**src/rtl/cv32e40p_nmr_monitor.sv**
```systemverilog
// N-modular-redundancy voter with per-replica error counters that retire replicas which keep disagreeing.
// Votes combinationally, and state changes on clk. FT_NMR_RECOVERY_EN enables probation and readmission of repaired replicas.
module cv32e40p_nmr_monitor #(
  parameter int NREP               = 3,
  parameter int W                  = 32,
  parameter int INCREMENT          = 4,
  parameter int DECREMENT          = 1,
  parameter int BREAKING_THRESHOLD = 16,
  parameter int COUNT_BIT          = 5,
  parameter int RECOVER_CYCLES     = 64
) (
  input  logic                clk,
  input  logic                rst,
  input  logic                valid_i,
  input  logic [NREP*W-1:0]   to_vote_i,
  input  logic [NREP-1:0]     set_broken_i,
  output logic [W-1:0]        voted_o,
  output logic [NREP-1:0]     block_err_o,
  output logic [NREP-1:0]     is_broken_o,
  output logic                err_detected_o,
  output logic                err_corrected_o,
  output logic [1:0]          mode_o,
  output logic                fail_o
);

  localparam int IW = $clog2(NREP);
  localparam int CW = COUNT_BIT;
  localparam logic [CW:0]   CNT_MAX = {1'b0, {CW{1'b1}}};
  localparam logic [CW:0]   INC     = (CW+1)'(INCREMENT);
  localparam logic [CW-1:0] DEC     = CW'(DECREMENT);
  localparam logic [CW-1:0] THR     = CW'(BREAKING_THRESHOLD);

  if (NREP < 3 || NREP > 7 || BREAKING_THRESHOLD >= (1 << COUNT_BIT) || RECOVER_CYCLES < 1) begin : g_bad_cfg
    $error("cv32e40p_nmr_monitor: unsupported parameter set");
  end

  logic [W-1:0]    rep [NREP];
  logic [NREP-1:0] alive;
  logic [2:0]      n_alive;
  logic [IW-1:0]   lo_idx;
  logic [IW-1:0]   hi_idx;
  logic [W-1:0]    maj;
  logic [W-1:0]    tie_bits;
  logic [NREP-1:0] diff;

  logic [CW-1:0]   cnt      [NREP];
  logic [CW-1:0]   cnt_nxt  [NREP];
  logic [CW:0]     cnt_sum  [NREP];
  logic [CW-1:0]   cnt_upd  [NREP];
  logic [NREP-1:0] forced;
  logic [NREP-1:0] forced_nxt;
  logic [NREP-1:0] broken_nxt;

  assign alive = ~is_broken_o;

  for (genvar i = 0; i < NREP; i++) begin : g_rep
    assign rep[i]     = to_vote_i[i*W +: W];
    assign cnt_sum[i] = {1'b0, cnt[i]} + INC;
    assign cnt_upd[i] = block_err_o[i] ? ((cnt_sum[i] > CNT_MAX) ? CNT_MAX[CW-1:0] : cnt_sum[i][CW-1:0])
                                       : ((cnt[i] >= DEC) ? (cnt[i] - DEC) : '0);
  end

  always_comb begin
    n_alive = '0;
    lo_idx  = '0;
    hi_idx  = '0;
    for (int i = NREP - 1; i >= 0; i--) begin
      if (alive[i]) begin
        n_alive = n_alive + 3'd1;
        lo_idx  = IW'(i);
      end
    end
    for (int i = 0; i < NREP; i++) begin
      if (alive[i]) hi_idx = IW'(i);
    end
  end

  // A bit is tied when exactly half the live replicas hold a one; fall back to the lowest live replica.
  for (genvar b = 0; b < W; b++) begin : g_bit
    logic [2:0] ones;
    always_comb begin
      ones = '0;
      for (int i = 0; i < NREP; i++) ones = ones + {2'b0, alive[i] & rep[i][b]};
    end
    assign tie_bits[b] = ({ones, 1'b0} == {1'b0, n_alive});
    assign maj[b]      = tie_bits[b] ? rep[lo_idx][b] : ({ones, 1'b0} > {1'b0, n_alive});
  end

  always_comb begin
    for (int i = 0; i < NREP; i++) diff[i] = alive[i] && (rep[i] != maj);
  end

  always_comb begin
    if (n_alive >= 3'd3)      mode_o = 2'd0;
    else if (n_alive == 3'd2) mode_o = 2'd1;
    else if (n_alive == 3'd1) mode_o = 2'd2;
    else                      mode_o = 2'd3;
  end

  assign fail_o = (mode_o == 2'd3);

  always_comb begin
    voted_o         = rep[0];
    block_err_o     = '0;
    err_detected_o  = 1'b0;
    err_corrected_o = 1'b0;
    case (mode_o)
      2'd0: begin
        voted_o = maj;
        if (|tie_bits) begin
          err_detected_o = 1'b1;
        end else begin
          block_err_o     = diff;
          err_detected_o  = |diff;
          err_corrected_o = |diff;
        end
      end
      2'd1: begin
        voted_o        = rep[lo_idx];
        err_detected_o = (rep[lo_idx] != rep[hi_idx]);
      end
      2'd2:    voted_o = rep[lo_idx];
      default: voted_o = rep[0];
    endcase
  end

`ifdef FT_NMR_RECOVERY_EN
  localparam int PW = $clog2(RECOVER_CYCLES + 1);
  localparam logic [PW-1:0] PROB_LAST = PW'(RECOVER_CYCLES - 1);

  logic [PW-1:0]   prob     [NREP];
  logic [PW-1:0]   prob_nxt [NREP];
  logic [NREP-1:0] eligible;
  logic [NREP-1:0] match;

  always_comb begin
    for (int i = 0; i < NREP; i++) begin
      eligible[i] = is_broken_o[i] && !forced[i] && (n_alive >= 3'd2);
      match[i]    = (rep[i] == voted_o);
    end
  end
`endif

  always_comb begin
    for (int i = 0; i < NREP; i++) begin
      cnt_nxt[i]    = cnt[i];
      broken_nxt[i] = is_broken_o[i];
      forced_nxt[i] = forced[i];
      if (alive[i] && valid_i) begin
        cnt_nxt[i] = cnt_upd[i];
        if (cnt_upd[i] >= THR) broken_nxt[i] = 1'b1;
      end
`ifdef FT_NMR_RECOVERY_EN
      prob_nxt[i] = prob[i];
      if (!eligible[i]) begin
        prob_nxt[i] = '0;
      end else if (valid_i) begin
        if (!match[i]) begin
          prob_nxt[i] = '0;
        end else if (prob[i] == PROB_LAST) begin
          prob_nxt[i]   = '0;
          cnt_nxt[i]    = '0;
          broken_nxt[i] = 1'b0;
        end else begin
          prob_nxt[i] = prob[i] + PW'(1);
        end
      end
`endif
      // A forced break overrides anything else decided this cycle.
      if (set_broken_i[i]) begin
        broken_nxt[i] = 1'b1;
        forced_nxt[i] = 1'b1;
      end
    end
  end

  always_ff @(posedge clk or posedge rst) begin
    if (rst) begin
      is_broken_o <= '0;
      forced      <= '0;
      for (int i = 0; i < NREP; i++) begin
        cnt[i] <= '0;
`ifdef FT_NMR_RECOVERY_EN
        prob[i] <= '0;
`endif
      end
    end else begin
      is_broken_o <= broken_nxt;
      forced      <= forced_nxt;
      for (int i = 0; i < NREP; i++) begin
        cnt[i] <= cnt_nxt[i];
`ifdef FT_NMR_RECOVERY_EN
        prob[i] <= prob_nxt[i];
`endif
      end
    end
  end

endmodule

```
**config.mk**
```make
export PLATFORM = ihp-sg13g2
export DESIGN_NAME = cv32e40p_nmr_monitor
export DESIGN_NICKNAME = d
export VERILOG_FILES = /design/src/rtl/cv32e40p_nmr_monitor.sv
export SDC_FILE = /design/constraint.sdc
export NUM_CORES = 1
export LEC_CHECK = 0
export BUFFER_PORTS_ARGS = -buffer_cell sg13g2_buf_2
export CAP_MARGIN = 30
export CORE_MARGIN = 25
export CORE_UTILIZATION = 66
export CTS_CLUSTER_DIAMETER = 60
export CTS_CLUSTER_SIZE = 7
export DETAILED_ROUTE_END_ITERATION = 10
export PLACE_DENSITY = 0.88
export SLEW_MARGIN = 20
export SYNTH_ARGS = -nofsm -noshare
export SYNTH_HDL_FRONTEND = slang
export SYNTH_SLANG_ARGS = --single-unit
```
**constraint.sdc**
```tcl
create_clock -name clk -period 3.9 [get_ports clk]
set_clock_uncertainty 0.1 [all_clocks]
set_input_delay 0.195 -clock clk [delete_from_list [all_inputs] [get_ports clk]]
set_output_delay 0.195 -clock clk [all_outputs]
set_load 0.05 [all_outputs]
```
**ihp-sg13g2_excerpts/config.mk**
```make
# Some lines of ihp-sg13g2/config.mk
# The design's config.mk overrides what is set with ?=.
export DONT_USE_CELLS += \
sg13g2_lgcp_1 \
sg13g2_sighold \
sg13g2_slgcp_1 \
sg13g2_dfrbp_2
export IO_PLACER_V ?= Metal2
export IO_PLACER_H ?= Metal3
export CORE_MARGIN ?= 17.5
export PLACE_DENSITY ?= 0.65
export MIN_ROUTING_LAYER    ?= Metal2
export MAX_ROUTING_LAYER    ?= Metal5
```
**ihp-sg13g2_excerpts/tech.lef**
```lef
# Some lines of ihp-sg13g2/lef/sg13g2_tech.lef
LAYER Metal2
  TYPE ROUTING ;
  DIRECTION VERTICAL ;
  PITCH 0.48 ;
  WIDTH 0.20 ;
END Metal2
LAYER Metal3
  TYPE ROUTING ;
  DIRECTION HORIZONTAL ;
  PITCH 0.42 ;
  WIDTH 0.20 ;
END Metal3
LAYER Metal4
  TYPE ROUTING ;
  DIRECTION VERTICAL ;
  PITCH 0.48 ;
  WIDTH 0.20 ;
END Metal4
LAYER Metal5
  TYPE ROUTING ;
  DIRECTION HORIZONTAL ;
  PITCH 0.42 ;
  WIDTH 0.20 ;
END Metal5
# Some lines of ihp-sg13g2/lef/sg13g2_stdcell.lef
SITE CoreSite
  CLASS CORE ;
  SIZE 0.48 BY 3.78 ;
END CoreSite
```
**ihp-sg13g2_excerpts/setRC.tcl**
```tcl
# Some lines of ihp-sg13g2/setRC.tcl
# kohm/um and pF/um, for estimates until the routed wires are extracted.
set_layer_rc -layer Metal2 -resistance 2.53519E-03 -capacitance 1.69121E-04
set_layer_rc -layer Metal3 -resistance 1.54329E-03 -capacitance 1.82832E-04
set_layer_rc -layer Metal4 -resistance 6.31424E-04 -capacitance 1.66454E-04
set_layer_rc -layer Metal5 -resistance 6.84051E-04 -capacitance 8.57431E-05
set_wire_rc -signal -resistance 2.07259E-03 -capacitance 1.73072E-04
set_wire_rc -clock -resistance 2.48603E-03 -capacitance 1.44812E-04
```
**ihp-sg13g2_excerpts/cells.lib**
```liberty
/* Parts of the Liberty data used for synthesis and timing (excerpt, values as in the source). It
   holds, for a selection of cell families, the type with the most total area after synthesis of run
   1. Some cells of the worst setup path after synthesis of run 1 are included. Delay tables are
   given for some arcs of that path, cut to the rows and columns near its slews and loads. Other
   cells, attributes and tables are omitted. */
/* ihp-sg13g2/lib/sg13g2_stdcell_typ_1p20V_25C.lib */
library (sg13g2_stdcell_typ_1p20V_25C) {
  delay_model : table_lookup;
  capacitive_load_unit (1,pf);
  leakage_power_unit : "1pW";
  time_unit : "1ns";
  voltage_unit : "1V";
  nom_temperature : 25;
  nom_voltage : 1.2;
  operating_conditions (sg13g2_stdcell_typ_1p20V_25C) {
    process : 1;
    temperature : 25;
    voltage : 1.2;
  }
  lu_table_template (TIMING_DELAY_7x7ds1) {
    variable_1 : input_net_transition;
    variable_2 : total_output_net_capacitance;
  }
  cell (sg13g2_buf_16) {
    area : 45.36;
    pin (X) {
      direction : "output";
      function : "A";
      timing () {
        related_pin : "A";
        timing_sense : positive_unate;
        timing_type : combinational;
        cell_rise (TIMING_DELAY_7x7ds1) {
          index_1 ("0.0966, 0.174, 0.3294");
          index_2 ("0.001, 0.3744");
          values ( \
            "0.09361, 0.168776", \
            "0.118026, 0.195208", \
            "0.153532, 0.234971" \
          );
        }
      }
    }
    pin (A) {
      direction : "input";
      capacitance : 0.0170499;
    }
  }
  cell (sg13g2_dfrbpq_1) {
    area : 48.9888;
    cell_leakage_power : 510.516;
    pin (Q) {
      direction : "output";
      function : "IQ";
    }
    pin (CLK) {
      direction : "input";
      capacitance : 0.00276968;
    }
    pin (D) {
      direction : "input";
      capacitance : 0.00141962;
    }
    pin (RESET_B) {
      direction : "input";
      capacitance : 0.00508666;
    }
    ff (IQ,IQN) {
      clear : "RESET_B'";
      clocked_on : "CLK";
      next_state : "D";
    }
  }
  cell (sg13g2_nand4_1) {
    area : 10.8864;
    pin (Y) {
      direction : "output";
      function : "!(A*B*C*D)";
      timing () {
        related_pin : "B";
        timing_sense : negative_unate;
        timing_type : combinational;
        cell_fall (TIMING_DELAY_7x7ds1) {
          index_1 ("0.0186, 0.0966, 0.174");
          index_2 ("0.039, 0.0648");
          values ( \
            "0.371532, 0.573904", \
            "0.404159, 0.607289", \
            "0.435433, 0.638403" \
          );
        }
      }
    }
    pin (A) {
      direction : "input";
      capacitance : 0.00287103;
    }
    pin (B) {
      direction : "input";
      capacitance : 0.00301034;
    }
    pin (C) {
      direction : "input";
      capacitance : 0.00302907;
    }
    pin (D) {
      direction : "input";
      capacitance : 0.00299934;
    }
  }
  cell (sg13g2_o21ai_1) {
    area : 9.072;
    cell_leakage_power : 126.64;
    pin (Y) {
      direction : "output";
      function : "!((A1+A2)*B1)";
    }
    pin (A1) {
      direction : "input";
      capacitance : 0.00337155;
    }
    pin (A2) {
      direction : "input";
      capacitance : 0.0033406;
    }
    pin (B1) {
      direction : "input";
      capacitance : 0.00320963;
    }
  }
  cell (sg13g2_or4_1) {
    area : 14.5152;
    pin (X) {
      direction : "output";
      function : "(A+B+C+D)";
      timing () {
        related_pin : "C";
        timing_sense : positive_unate;
        timing_type : combinational;
        cell_fall (TIMING_DELAY_7x7ds1) {
          index_1 ("0.0186, 0.0966, 0.174");
          index_2 ("0.001, 0.0234");
          values ( \
            "0.166238, 0.252877", \
            "0.191865, 0.279143", \
            "0.213231, 0.301363" \
          );
        }
      }
    }
    pin (A) {
      direction : "input";
      capacitance : 0.00258785;
    }
    pin (B) {
      direction : "input";
      capacitance : 0.00249715;
    }
    pin (C) {
      direction : "input";
      capacitance : 0.00246439;
    }
    pin (D) {
      direction : "input";
      capacitance : 0.00238229;
    }
  }
  cell (sg13g2_xnor2_1) {
    area : 14.5152;
    cell_leakage_power : 194.767;
    pin (Y) {
      direction : "output";
      function : "!(A^B)";
      timing () {
        related_pin : "B";
        timing_sense : non_unate;
        timing_type : combinational;
        cell_rise (TIMING_DELAY_7x7ds1) {
          index_1 ("0.3294, 0.6408");
          index_2 ("0.001, 0.0234");
          values ( \
            "0.117208, 0.310498", \
            "0.149833, 0.402467" \
          );
        }
      }
    }
    pin (A) {
      direction : "input";
      capacitance : 0.00562179;
    }
    pin (B) {
      direction : "input";
      capacitance : 0.00508831;
    }
  }
}
```
-- The excerpt's cells in the synthesized netlist of run 1
- instances and area (cell type ; number ; area of all instances (µm²)):
    o21ai_1 ; 104 ; 943.5
    dfrbpq_1 ; 18 ; 881.8
    xnor2_1 ; 52 ; 754.8
    nand4_1 ; 31 ; 337.5
    or4_1 ; 7 ; 101.6
    buf_16 ; 2 ; 90.7
    types not in the excerpt (31) ; 924 ; 9258.8
    all cells ; 1138 ; 12368.7

-- Worst setup path after synthesis of run 1, arc by arc
No wires, ideal clock.
- kind: register to output
- launch clock arrival: 0.0000 ns
- arcs (cell type ; timing arc ; edges ; input slew (ns) ; fanout ; output load (pF) ; cell delay (ns)):
    dfrbpq_1 ; CLK->Q ; rise->rise ; 0.0000 ; 2 ; 0.0673 ; 0.3347
    buf_16 ; A->X ; rise->rise ; 0.2792 ; 8 ; 0.0396 ; 0.1503
    buf_4 ; A->X ; rise->rise ; 0.0359 ; 10 ; 0.0329 ; 0.1063
    nor2b_1 ; A->Y ; rise->fall ; 0.0500 ; 1 ; 0.0029 ; 0.0356
    a22oi_1 ; B1->Y ; fall->rise ; 0.0244 ; 1 ; 0.0031 ; 0.0718
    nand4_1 ; B->Y ; rise->fall ; 0.0672 ; 2 ; 0.0551 ; 0.5182
    xnor2_1 ; B->Y ; fall->rise ; 0.6117 ; 1 ; 0.0029 ; 0.1679
    nand3_1 ; A->Y ; rise->fall ; 0.1397 ; 2 ; 0.0054 ; 0.1093
    or4_1 ; C->X ; fall->fall ; 0.0878 ; 2 ; 0.0063 ; 0.2096
    o21ai_1 ; A2->Y ; fall->rise ; 0.0527 ; 2 ; 0.0061 ; 0.1076
    nand3_1 ; B->Y ; rise->fall ; 0.0999 ; 2 ; 0.0525 ; 0.3984
    and2_1 ; B->X ; fall->fall ; 0.4445 ; 1 ; 0.0500 ; 0.2961
- arrival: 2.5060 ns
- required time: 3.6050 ns
- slack: 1.0990 ns

==> flow_summary_export.csv, run 1 <==
group,metric,value,unit
status,status,"complete, no violations",
worst_setup_path,cp.required,3.61,ns
sta,drv_fanout,0,
synth,ys_ff_latch,18,
synth,syn_inst,1138,
detailed_routing,antenna_left,0,
floorplan,rows,35,
detailed_routing,drc,0,
sta,rsz0062_at_grt,"false",
pwr,p_int,0.469,mW
synth,synth_area,0.0124,mm²
cells_and_area,drive_above_1_share,13.3,%
clock_network,ctsResizeCount,0,
floorplan,io_pins,145,
clock_network,post-cts-setup-buffers,0,
detailed_routing,vias_per_cell,7.35,
pwr,power_density,60.3,mW/mm²
sta,post-route-period-util,82.8,%
sta,setup_tns,0,ns
cells_and_area,nNetsFinal,1335,
floorplan,die_height,187,µm
sta,hold_violations,0,
clock_network,clock_latency,0.19,ns
cells_and_area,syn_to_final_growth,3.96,%
placement,placed_area,0.0128,mm²
clock_network,cts_made_buffers,5,
sta,setup_viol_count_final,0,
worst_setup_path,crit_arrival,2.93,ns
sta,timing.fmax,310,MHz
synth,ys.warnings.count,1,
pwr,comb_power_share,52.3,%
worst_setup_path,cp_max_fo,8,
synth,synth_cell_types,37,
pwr,p_clk_share,12.0,%
sta,finalCriticalPeriod,3.23,ns
worst_setup_path,cp-end-kind,"output pin",
sta,slew_headroom,82.6,%
grt,grt_max_degree,9,
pwr,seqPwrFrac,35.7,%
floorplan,tap_cells,0,
synth,synth_ff_type,"dfrbpq_1",
sta,worst_pin_slew,0.436,ns
grt,grt_usage,13.9,%
detailed_routing,wl_per_cell,30.3,µm
placement,dpl.hpwl,31.6,mm
cells_and_area,final_util,71.3,%
worst_setup_path,startpoint_type,"flip-flop",
clock_network,clock-root-buffer,"buf_4",
synth,syn_area_per_cell,10.9,µm²
clock_network,cts_max_path_buffers,2,
sta,maxSlewViolCount,0,
pwr,leakagePower,378,nW
detailed_routing,metal4WireLength,5.16,mm
grt,grt_pass1_wl,56.3,mm
cells_and_area,finalInstanceArea,0.0129,mm²
pwr,swShare,39.6,%
pwr,p_total,0.776,mW
clock_network,postCtsHoldBufs,0,
detailed_routing,firstDrtPassIters,5,
placement,gp_congestion,0.697,
sta,fin_ws,0.671,ns
min_path,hold_path_class,"input pin to flip-flop",
grt,overflow,0,
placement,io_buffer_count,144,
pwr,ir_drop,2180,µV
synth,synth_nets,1240,
synth,ys_seq_area_share,7.13,%
worst_setup_path,path_class,"flip-flop to output pin",
pwr,p_sw,0.307,mW
cells_and_area,diodes,0,
grt,grt_pass1_vias,8252,
clock_network,cts.clk_slew.worst_paths,0.04,ns
detailed_routing,dr_wl_metal3,15.8,mm
clock_network,cts_tree,"built",
flow_run,maxCapViolations,0,
placement,pre_cts_slack,1.05,ns
detailed_routing,drt_iter0_drc,949,
grt,antenna_found_initial,0,
floorplan,coreArea,0.0180,mm²
floorplan,start_util,68.6,%
floorplan,fp.dieW,187,µm
cells_and_area,nFillCells,980,
detailed_routing,routed_wirelength,37.3,mm
clock_network,htreeDepth,2,
clock_network,cts.sinks,18,
detailed_routing,wl_metal2,15.9,mm
floorplan,dieArea,0.0349,mm²
detailed_routing,vias,9067,
cell type report:
| cell class | instances | area (µm²) | share of cell area, % |
|---|---|---|---|
| flip-flops and latches | 18 | 882 | 6.86 |
| inverters | 48 | 276 | 2.14 |
| clock inverters | 2 | 10.9 | 0.0846 |
| repair buffers | 236 | 1970 | 15.3 |
| clock buffers | 5 | 72.6 | 0.564 |
| multi-input cells | 924 | 9650 | 75.0 |
stage by stage:
step,hold WS (ns),cells
after detailed placement,0.214,1226
after CTS,0.0884,1233
after global routing,0.0878,1233
after floorplan,0.188,1138
final,0.0917,1233
after global placement,0.210,1226
power groups by stage:
| stage | registers [mW] | clock network (mW) | logic (mW) |
|---|---|---|---|
| after floorplan | 0.273 | 0 | 0.295 |
| after global placement | 0.278 | 0 | 0.387 |
| after detailed placement | 0.279 | 0 | 0.392 |
| after CTS | 0.277 | 0.0938 | 0.394 |
| after global routing | 0.280 | 0.0995 | 0.433 |
| final | 0.277 | 0.0933 | 0.406 |
flip-flops by register name, indices dropped and copies added (netlist names):
name / cells
cnt: 15
is_broken_o: 3
cells in the mapped netlist (all sizes together), types with 23 or more instances:
cell,count,area (µm²)
nand3b,23,292
a21o,36,457
nor3,35,318
o21ai,104,943
nand4,31,337
nand2,56,417
nor2b,68,621
nor2,91,668
nand3,74,671
a21oi,60,544
inv,48,276
a22oi,50,542
buf,148,1570
nand2b,43,401
nor4,27,327
xor2,42,610
a221oi,39,566
xnor2,52,755
or2,24,218
layout by cell type, fill, tap and decap left out, types with 3 or more instances in the layout:
master	count
buf_2	144
o21ai_1	104
buf_1	92
nor2_1	89
nand3_1	74
nor2b_1	67
a21oi_1	60
nand2_1	53
xnor2_1	52
a22oi_1	50
inv_1	46
xor2_1	42
nand2b_1	41
a221oi_1	39
a21o_1	36
nor3_1	35
nand4_1	31
or2_1	24
nor4_1	24
nand3b_1	23
mux2_1	22
and2_1	19
dfrbpq_1	18
and4_1	9
or3_1	8
or4_1	7
buf_4	5
and3_1	4
nand2_2	3
nor4_2	3
final timing paths:
path                       slack, ns              to  cells after the start       startpoint
max                             0.67  block_err_o[1]                     13   is_broken_o[0]
min reg2reg                     0.23         cnt[13]                      2          cnt[13]
max in group asynchronous       3.23          cnt[3]                      3              rst
min in group asynchronous       0.16         cnt[12]                      2              rst
min                             0.09  is_broken_o[0]                      2  set_broken_i[0]
max reg2reg                     0.86  is_broken_o[1]                     13   is_broken_o[0]
layer usage:
layer	global-route usage, %	up-vias	part of all wire (%)
Metal1	-	4171	-
Metal2	34.0	4045	43
Metal3	20.9	793	42
Metal4	2.36	58	14
Metal5	0.164	-	1.3
cells by family (layout without fill, tap and decap cells):
kind of cell | Yosys count | in the layout | share of synthesized area [%]
AO/OA/AOI/OAI | 289 | 289 | 24.7
XOR/XNOR | 94 | 94 | 11.0
buffers and inverters | 196 | 291 | 14.9
flip-flops | 18 | 18 | 7.13
multiplexers | 22 | 22 | 3.23
AND/OR/NAND/NOR | 519 | 519 | 39.0
critical path: stages (launching register included):
cell	delay, ns
dfrbpq_1	0.27
buf_1	0.23
buf_1	0.20
nor2b_2	0.23
buf_1	0.23
a21oi_1	0.07
a22oi_1	0.10
nand4_1	0.19
a221oi_1	0.17
nand4_1	0.33
o21ai_1	0.30
buf_1	0.23
inv_1	0.06
buf_2	0.14
No activity file was read; power rests on OpenSTA's default activity.
==> run 2: changes to the inputs <==
--- a/config.mk
+++ b/config.mk
@@ -5,14 +5,15 @@
 export SDC_FILE = /design/constraint.sdc
 export NUM_CORES = 1
 export LEC_CHECK = 0
+export ABC_AREA = 1
 export BUFFER_PORTS_ARGS = -buffer_cell sg13g2_buf_2
 export CAP_MARGIN = 30
 export CORE_MARGIN = 25
-export CORE_UTILIZATION = 66
+export CORE_UTILIZATION = 61
 export CTS_CLUSTER_DIAMETER = 60
 export CTS_CLUSTER_SIZE = 7
 export DETAILED_ROUTE_END_ITERATION = 10
-export PLACE_DENSITY = 0.88
+export PLACE_DENSITY = 0.83
 export SLEW_MARGIN = 20
 export SYNTH_ARGS = -nofsm -noshare
 export SYNTH_HDL_FRONTEND = slang
==> constraint.sdc (replaced) <==
create_clock -name clk -period 3.2 [get_ports clk]
set_clock_uncertainty 0.1 [all_clocks]
set_input_delay 0.16 -clock clk [delete_from_list [all_inputs] [get_ports clk]]
set_output_delay 0.16 -clock clk [all_outputs]
set_load 0.05 [all_outputs]
==> run 2 against run 1 <==
Against the previous run:
- worst hold slack got worse by 0.052 ns
- combinational power decreased by 15%
- critical path depth is 7 higher
- first-iteration DRC count down 13%
- non-clock buffer count shrank 13
- critical path type unchanged
- highest routed layer unchanged
==> flow_summary_export.csv, run 2 <==
group,metric,value,unit
status,status,"complete, no violations",
pwr,power_density,60.1,mW/mm²
grt,antenna_found_initial,0,
cells_and_area,nNetsFinal,1566,
detailed_routing,vias_per_cell,5.99,
cells_and_area,final_cell_mix,"nand2_1, buf_2, inv_1, nand3_1, nor2_1",
synth,ys_ff_latch,18,
grt,grt_pass1_vias,8279,
synth,syn_inst,1283,
clock_network,clock-root-buffer,"buf_4",
floorplan,io_pins,145,
cells_and_area,multi_input_area,0.00930,mm²
cells_and_area,drive_above_1_share,16.4,%
cells_and_area,finalInstanceArea,0.0130,mm²
clock_network,clock_latency,0.19,ns
sta,post-route-period-util,92.4,%
sta,setup_tns,0,ns
detailed_routing,drc,0,
worst_setup_path,cp_slowest_cell,"dfrbpq_1",
synth,synth_area,0.0118,mm²
worst_setup_path,cp-end-kind,"output pin",
sta,finalCriticalPeriod,2.96,ns
placement,io_buffer_count,144,
cells_and_area,largest_reg_flops,15,
worst_setup_path,path_class,"flip-flop to output pin",
clock_network,cts_made_buffers,5,
worst_setup_path,crit_arrival,2.70,ns
flow_run,maxCapViolations,0,
synth,synth_nets,1385,
sta,whs,0.0394,ns
floorplan,dieArea,0.0357,mm²
placement,placed_area,0.0129,mm²
floorplan,start_util,62.7,%
sta,fin_ws,0.242,ns
floorplan,tap_cells,0,
detailed_routing,routed_wirelength,34.2,mm
clock_network,cts_max_path_buffers,2,
detailed_routing,firstDrtPassIters,4,
worst_setup_path,path_delay_family,"simple AND/OR/NAND/NOR gates",
placement,gp_congestion,0.569,
worst_setup_path,cpMostUsedCell,"nand2_2",
sta,maxSlewViolCount,0,
synth,ys_seq_area_share,7.48,%
floorplan,fp.dieW,189,µm
synth,synth_ff_type,"dfrbpq_1",
detailed_routing,antenna_left,0,
cells_and_area,largestRegisters,"cnt: 15 flops, is_broken_o: 3 flops",
grt,grt_usage,12.4,%
grt,overflow,0,
sta,rsz0062_at_grt,"false",
synth,synth.top_cell.area_share,24.6,%
detailed_routing,wl_per_cell,23.3,µm
cells_and_area,regMostFlops,"cnt",
placement,dpl.hpwl,29.5,mm
sta,drv_fanout,0,
clock_network,htreeDepth,2,
grt,grt_pass1_wl,52.5,mm
min_path,hold_path_class,"input pin to flip-flop",
synth,yosys.area.top_type,"nand2_1",
worst_setup_path,critPathMaxStageDelay,0.32,ns
sta,setup_viol_count_final,0,
clock_network,cts_tree,"built",
worst_setup_path,crit_chain,"buf_2, nand2_2, buf_4, buf_1, nor2_1, a21oi_1, o21ai_1, nand3_1, nand2_2, xnor2_1, nand2_1, nor3_1, nand2_1, nor2_2, nand2_2, nand2_2, inv_2, nor2_2, nor2b_1, buf_2",
sta,slew_headroom,84.6,%
detailed_routing,drt_iter0_drc,828,
grt,grt_max_degree,9,
cells_and_area,diodes,0,
clock_network,cts.sinks,18,
sta,timing.fmax,338,MHz
detailed_routing,vias,8774,
pwr,leakagePower,411,nW
floorplan,rows,36,
worst_setup_path,startpoint_type,"flip-flop",
cells_and_area,final_common_cell,"nand2_1",
worst_setup_path,cp_max_fo,8,
synth,synth_cell_types,29,
synth,synthTopCellsByArea,"nand2_1, nand3_1, a21oi_1",
cells_and_area,final_util,69.3,%
pwr,ir_drop,2030,µV
worst_setup_path,cp.required,2.94,ns
cells_and_area,area.sequential,882,µm²
synth,synth_most_common_cell,"nand2_1",
clock_network,cts.clk_slew.worst_paths,0.04,ns
synth,ys.warnings.count,1,
floorplan,die_height,189,µm
worst_setup_path,cp_num_buf_inv,5,
synth,netlist_top_cells_count,"nand2_1, inv_1, nand3_1",
placement,pre_cts_slack,0.362,ns
synth,syn_area_per_cell,9.19,µm²
floorplan,coreArea,0.0188,mm²
cells_and_area,syn_to_final_growth,10.6,%
sta,hold_violations,0,
sta,worst_pin_slew,0.386,ns
cells_and_area,nFillCells,1093,
==> run 2: cell count changes after synthesis, sizes merged, moves of 27 or more <==
cell	delta
nand2b	-27
a22oi	-48
inv	+103
nor2	+51
nand2	+398
buf	-99
a21oi	+57
a21o	-36
a221oi	-39
o21ai	-27
nor3	-28
nor2b	-41
nand3	+59
==> run 2: power by group <==
group,total [mW],switching [mW],internal (mW)
clock network,0.113,0.0535,0.0593
registers,0.324,0.00938,0.315
logic,0.346,0.219,0.127
total,0.783,0.282,0.501
==> run 2: metrics by stage <==
stage,cells,power [mW]
after global routing,1464,0.825
after CTS,1459,0.780
after floorplan,1283,0.529
final,1464,0.783
after detailed placement,1452,0.665
after global placement,1452,0.659
==> run 2: worst min-delay path, delay by kind of cell <==
| kind | cells | cell delay [ns] |
|---|---|---|
| AND/OR/NAND/NOR | 2 | 0.06 |
| buffers and inverters | 1 | 0.05 |
==> run 2: layout make-up <==
class / instances / share of cell area, %
clock buffers: 5 / 0.557
inverters: 151 / 6.53
flip-flops and latches: 18 / 6.76
multi-input cells: 1065 / 71.4
repair buffers: 223 / 14.7
clock inverters: 2 / 0.0835
==> run 2: cell families after synthesis <==
group / count (synthesis) / share of synthesized area [%]
and+or+nand+nor: 797 / 54.8
buffers and inverters: 200 / 13.7
xor gates and xnor gates: 72 / 8.86
AOI/OAI and AO/OA: 196 / 15.2
DFF: 18 / 7.48
==> run 2: metal layers <==
| metal | part of all wire, % | vias to the layer above | routed length [µm] | track usage, % |
|---|---|---|---|---|
| Metal2 | 46 | 3905 | 15700 | 29.6 |
| Metal1 | - | 4416 | - | - |
| Metal4 | 7.9 | 8 | 2690 | 0.470 |
| Metal5 | 0.27 | - | 91 | 0 |
| Metal3 | 46 | 445 | 15700 | 20.6 |
==> run 2: path summary, 6_finish.rpt <==
path,startpoint,cells after the start,end,slack (ns)
min,set_broken_i[1],3,is_broken_o[1],0.04
min in group asynchronous,rst,2,is_broken_o[1],0.22
max,is_broken_o[0],20,err_corrected_o,0.24
max in group asynchronous,rst,4,cnt[3],2.31
max reg2reg,is_broken_o[1],22,cnt[2],0.45
min reg2reg,cnt[8],2,cnt[8],0.21
==> run 2: timing repair <==
action,in CTS,in global routing
hold buffers,0,0
setup buffers,0,5
gates resized for setup,0,3
endpoints found under the setup margin,0,5
==> run 3: changes to the inputs <==
--- a/config.mk
+++ b/config.mk
@@ -14,6 +14,7 @@
 export CTS_CLUSTER_SIZE = 7
 export DETAILED_ROUTE_END_ITERATION = 10
 export PLACE_DENSITY = 0.83
+export RECOVER_POWER = 50
 export SLEW_MARGIN = 20
 export SYNTH_ARGS = -nofsm -noshare
 export SYNTH_HDL_FRONTEND = slang
==> run 3 against run 2 <==
Against the previous run:
- sequential power barely moved
- worst setup slack improved by 0.013 ns
- count of clock-buffer cells in the layout did not move
- sequential share of layout area barely moved
- clock power barely moved
- utilization fell by 0.19 points
- die area did not move
- first-iteration DRC count fell by 0.72%
- highest routed layer unchanged
- worst hold slack got worse by 0.0014 ns
==> flow_summary_export.csv, run 3 (synthesized netlist as in run 2, its figures left out) <==
group,metric,value,unit
status,status,"complete, no violations",
sta,timing.fmax,339,MHz
sta,worst_pin_slew,0.388,ns
clock_network,cts.clk_slew.worst_paths,0.04,ns
placement,pre_cts_slack,0.362,ns
clock_network,htreeDepth,2,
clock_network,cts.sinks,18,
clock_network,cts_max_path_buffers,2,
floorplan,dieArea,0.0357,mm²
cells_and_area,nFillCells,1107,
worst_setup_path,regToRegSetupSlack,0.46,ns
sta,rsz0062_at_grt,"false",
cells_and_area,largest_reg_flops,15,
cells_and_area,final_cell_mix,"nand2_1, inv_1, nand3_1, buf_2, nor2_1",
grt,antenna_found_initial,0,
sta,drv_fanout,0,
grt,grt_usage,12.4,%
pwr,power_density,60.0,mW/mm²
clock_network,postCtsHoldBufs,0,
clock_network,clock-root-buffer,"buf_4",
cells_and_area,area.sequential,882,µm²
sta,finalCriticalPeriod,2.95,ns
cells_and_area,final_common_cell,"nand2_1",
worst_setup_path,startpoint_type,"flip-flop",
detailed_routing,antenna_left,0,
sta,fin_ws,0.254,ns
sta,maxSlewViolCount,0,
worst_setup_path,cp_slowest_cell,"nor4_2",
worst_setup_path,timing.rr.end,"cnt[2]",
detailed_routing,drt_iter0_drc,822,
cells_and_area,final_util,69.1,%
grt,grt_pass1_wl,52.5,mm
sta,slew_headroom,84.5,%
placement,gp_congestion,0.569,
cells_and_area,multi_input_area,0.00930,mm²
flow_run,maxCapViolations,0,
cells_and_area,largestRegisters,"cnt: 15 flops, is_broken_o: 3 flops",
worst_setup_path,cpMostUsedCell,"buf_1",
floorplan,io_pins,145,
pwr,ir_drop,2030,µV
worst_setup_path,cp.required,2.94,ns
detailed_routing,firstDrtPassIters,5,
detailed_routing,vias,8838,
grt,overflow,0,
worst_setup_path,cp-end-kind,"output pin",
floorplan,start_util,62.7,%
worst_setup_path,path_class,"flip-flop to output pin",
sta,setup_viol_count_final,0,
cells_and_area,nNetsFinal,1566,
sta,post-route-period-util,92.1,%
pwr,leakagePower,410,nW
detailed_routing,vias_per_cell,6.04,
cells_and_area,diodes,0,
worst_setup_path,ff2ff_path_depth,22,
placement,io_buffer_count,144,
worst_setup_path,crit_chain,"buf_1, nor2_1, a21oi_1, inv_4, buf_1, buf_1, nand3_1, o21ai_1, nand4_1, nor4_2, nand3_1, inv_1, buf_2",
floorplan,rows,36,
placement,dpl.hpwl,29.5,mm
detailed_routing,wl_per_cell,23.3,µm
detailed_routing,drc,0,
detailed_routing,routed_wirelength,34.1,mm
worst_setup_path,crit_arrival,2.69,ns
grt,grt_max_degree,9,
floorplan,fp.dieW,189,µm
worst_setup_path,crit_path_start,"is_broken_o[2]",
sta,setup_tns,0,ns
grt,grt_pass1_vias,8279,
cells_and_area,drive_above_1_share,15.0,%
floorplan,coreArea,0.0188,mm²
worst_setup_path,crit_path_end,"block_err_o[1]",
worst_setup_path,r2r_start,"is_broken_o[1]",
sta,hold_violations,0,
cells_and_area,regMostFlops,"cnt",
clock_network,cts_made_buffers,5,
worst_setup_path,critPathMaxStageDelay,0.35,ns
cells_and_area,syn_to_final_growth,10.3,%
min_path,hold_path_class,"input pin to flip-flop",
clock_network,cts_tree,"built",
worst_setup_path,cp_max_fo,8,
floorplan,tap_cells,0,
floorplan,die_height,189,µm
clock_network,clock_latency,0.19,ns
run 3: per-stage QoR:
step	total power, mW	hold WS [ns]	instances	area (µm²)
after CTS	0.780	0.0311	1459	13000
after detailed placement	0.665	0.199	1452	12900
after global placement	0.659	0.198	1452	12900
after global routing	0.822	0.0304	1464	13000
final	0.781	0.0380	1464	13000
after floorplan	0.529	0.167	1283	11800
run 3: power by group:
group	switching, mW	internal (mW)	total, mW
clock network	0.0541	0.0593	0.114
registers	0.00931	0.315	0.324
logic	0.218	0.125	0.343
run 3: what timing repair did:
action                     CTS  global route
setup buffers                0             5
gates resized for setup      0             3
setup endpoints to repair    0             5
run 3: critical path, delay by kind of cell, from the launching register on:
family	cells	cell delay, ns
flip-flops	1	0.27
AO/OA/AOI/OAI	2	0.28
AND/OR/NAND/NOR	5	1.14
buffers and inverters	6	0.81
run 3: layout make-up:
type	count	share of cell area, %
sequential	18	6.78
multi-input combinational	1065	71.6
clock buffer	5	0.558
clock inverter	2	0.0837
inverter	151	6.54
timing repair buffer	223	14.5
run 3: per-layer routing:
layer / GRT usage (%) / up-vias / wire length [µm]
Metal2: 29.6 / 3920 / 15300
Metal4: 0.470 / 19 / 2950
Metal1: - / 4413 / -
Metal3: 20.6 / 486 / 15600
Metal5: 0 / - / 194
run 3: how the worst min path moves through the flow:
stage	from	end	slack (ns)	cells after the start
after floorplan	set_broken_i[0]	is_broken_o[0]	0.17	2
after global placement	cnt[7]	cnt[7]	0.20	2
after detailed placement	cnt[3]	cnt[3]	0.20	2
after CTS	set_broken_i[1]	is_broken_o[1]	0.03	3
after global routing	set_broken_i[1]	is_broken_o[1]	0.03	3
final	set_broken_i[1]	is_broken_o[1]	0.04	3
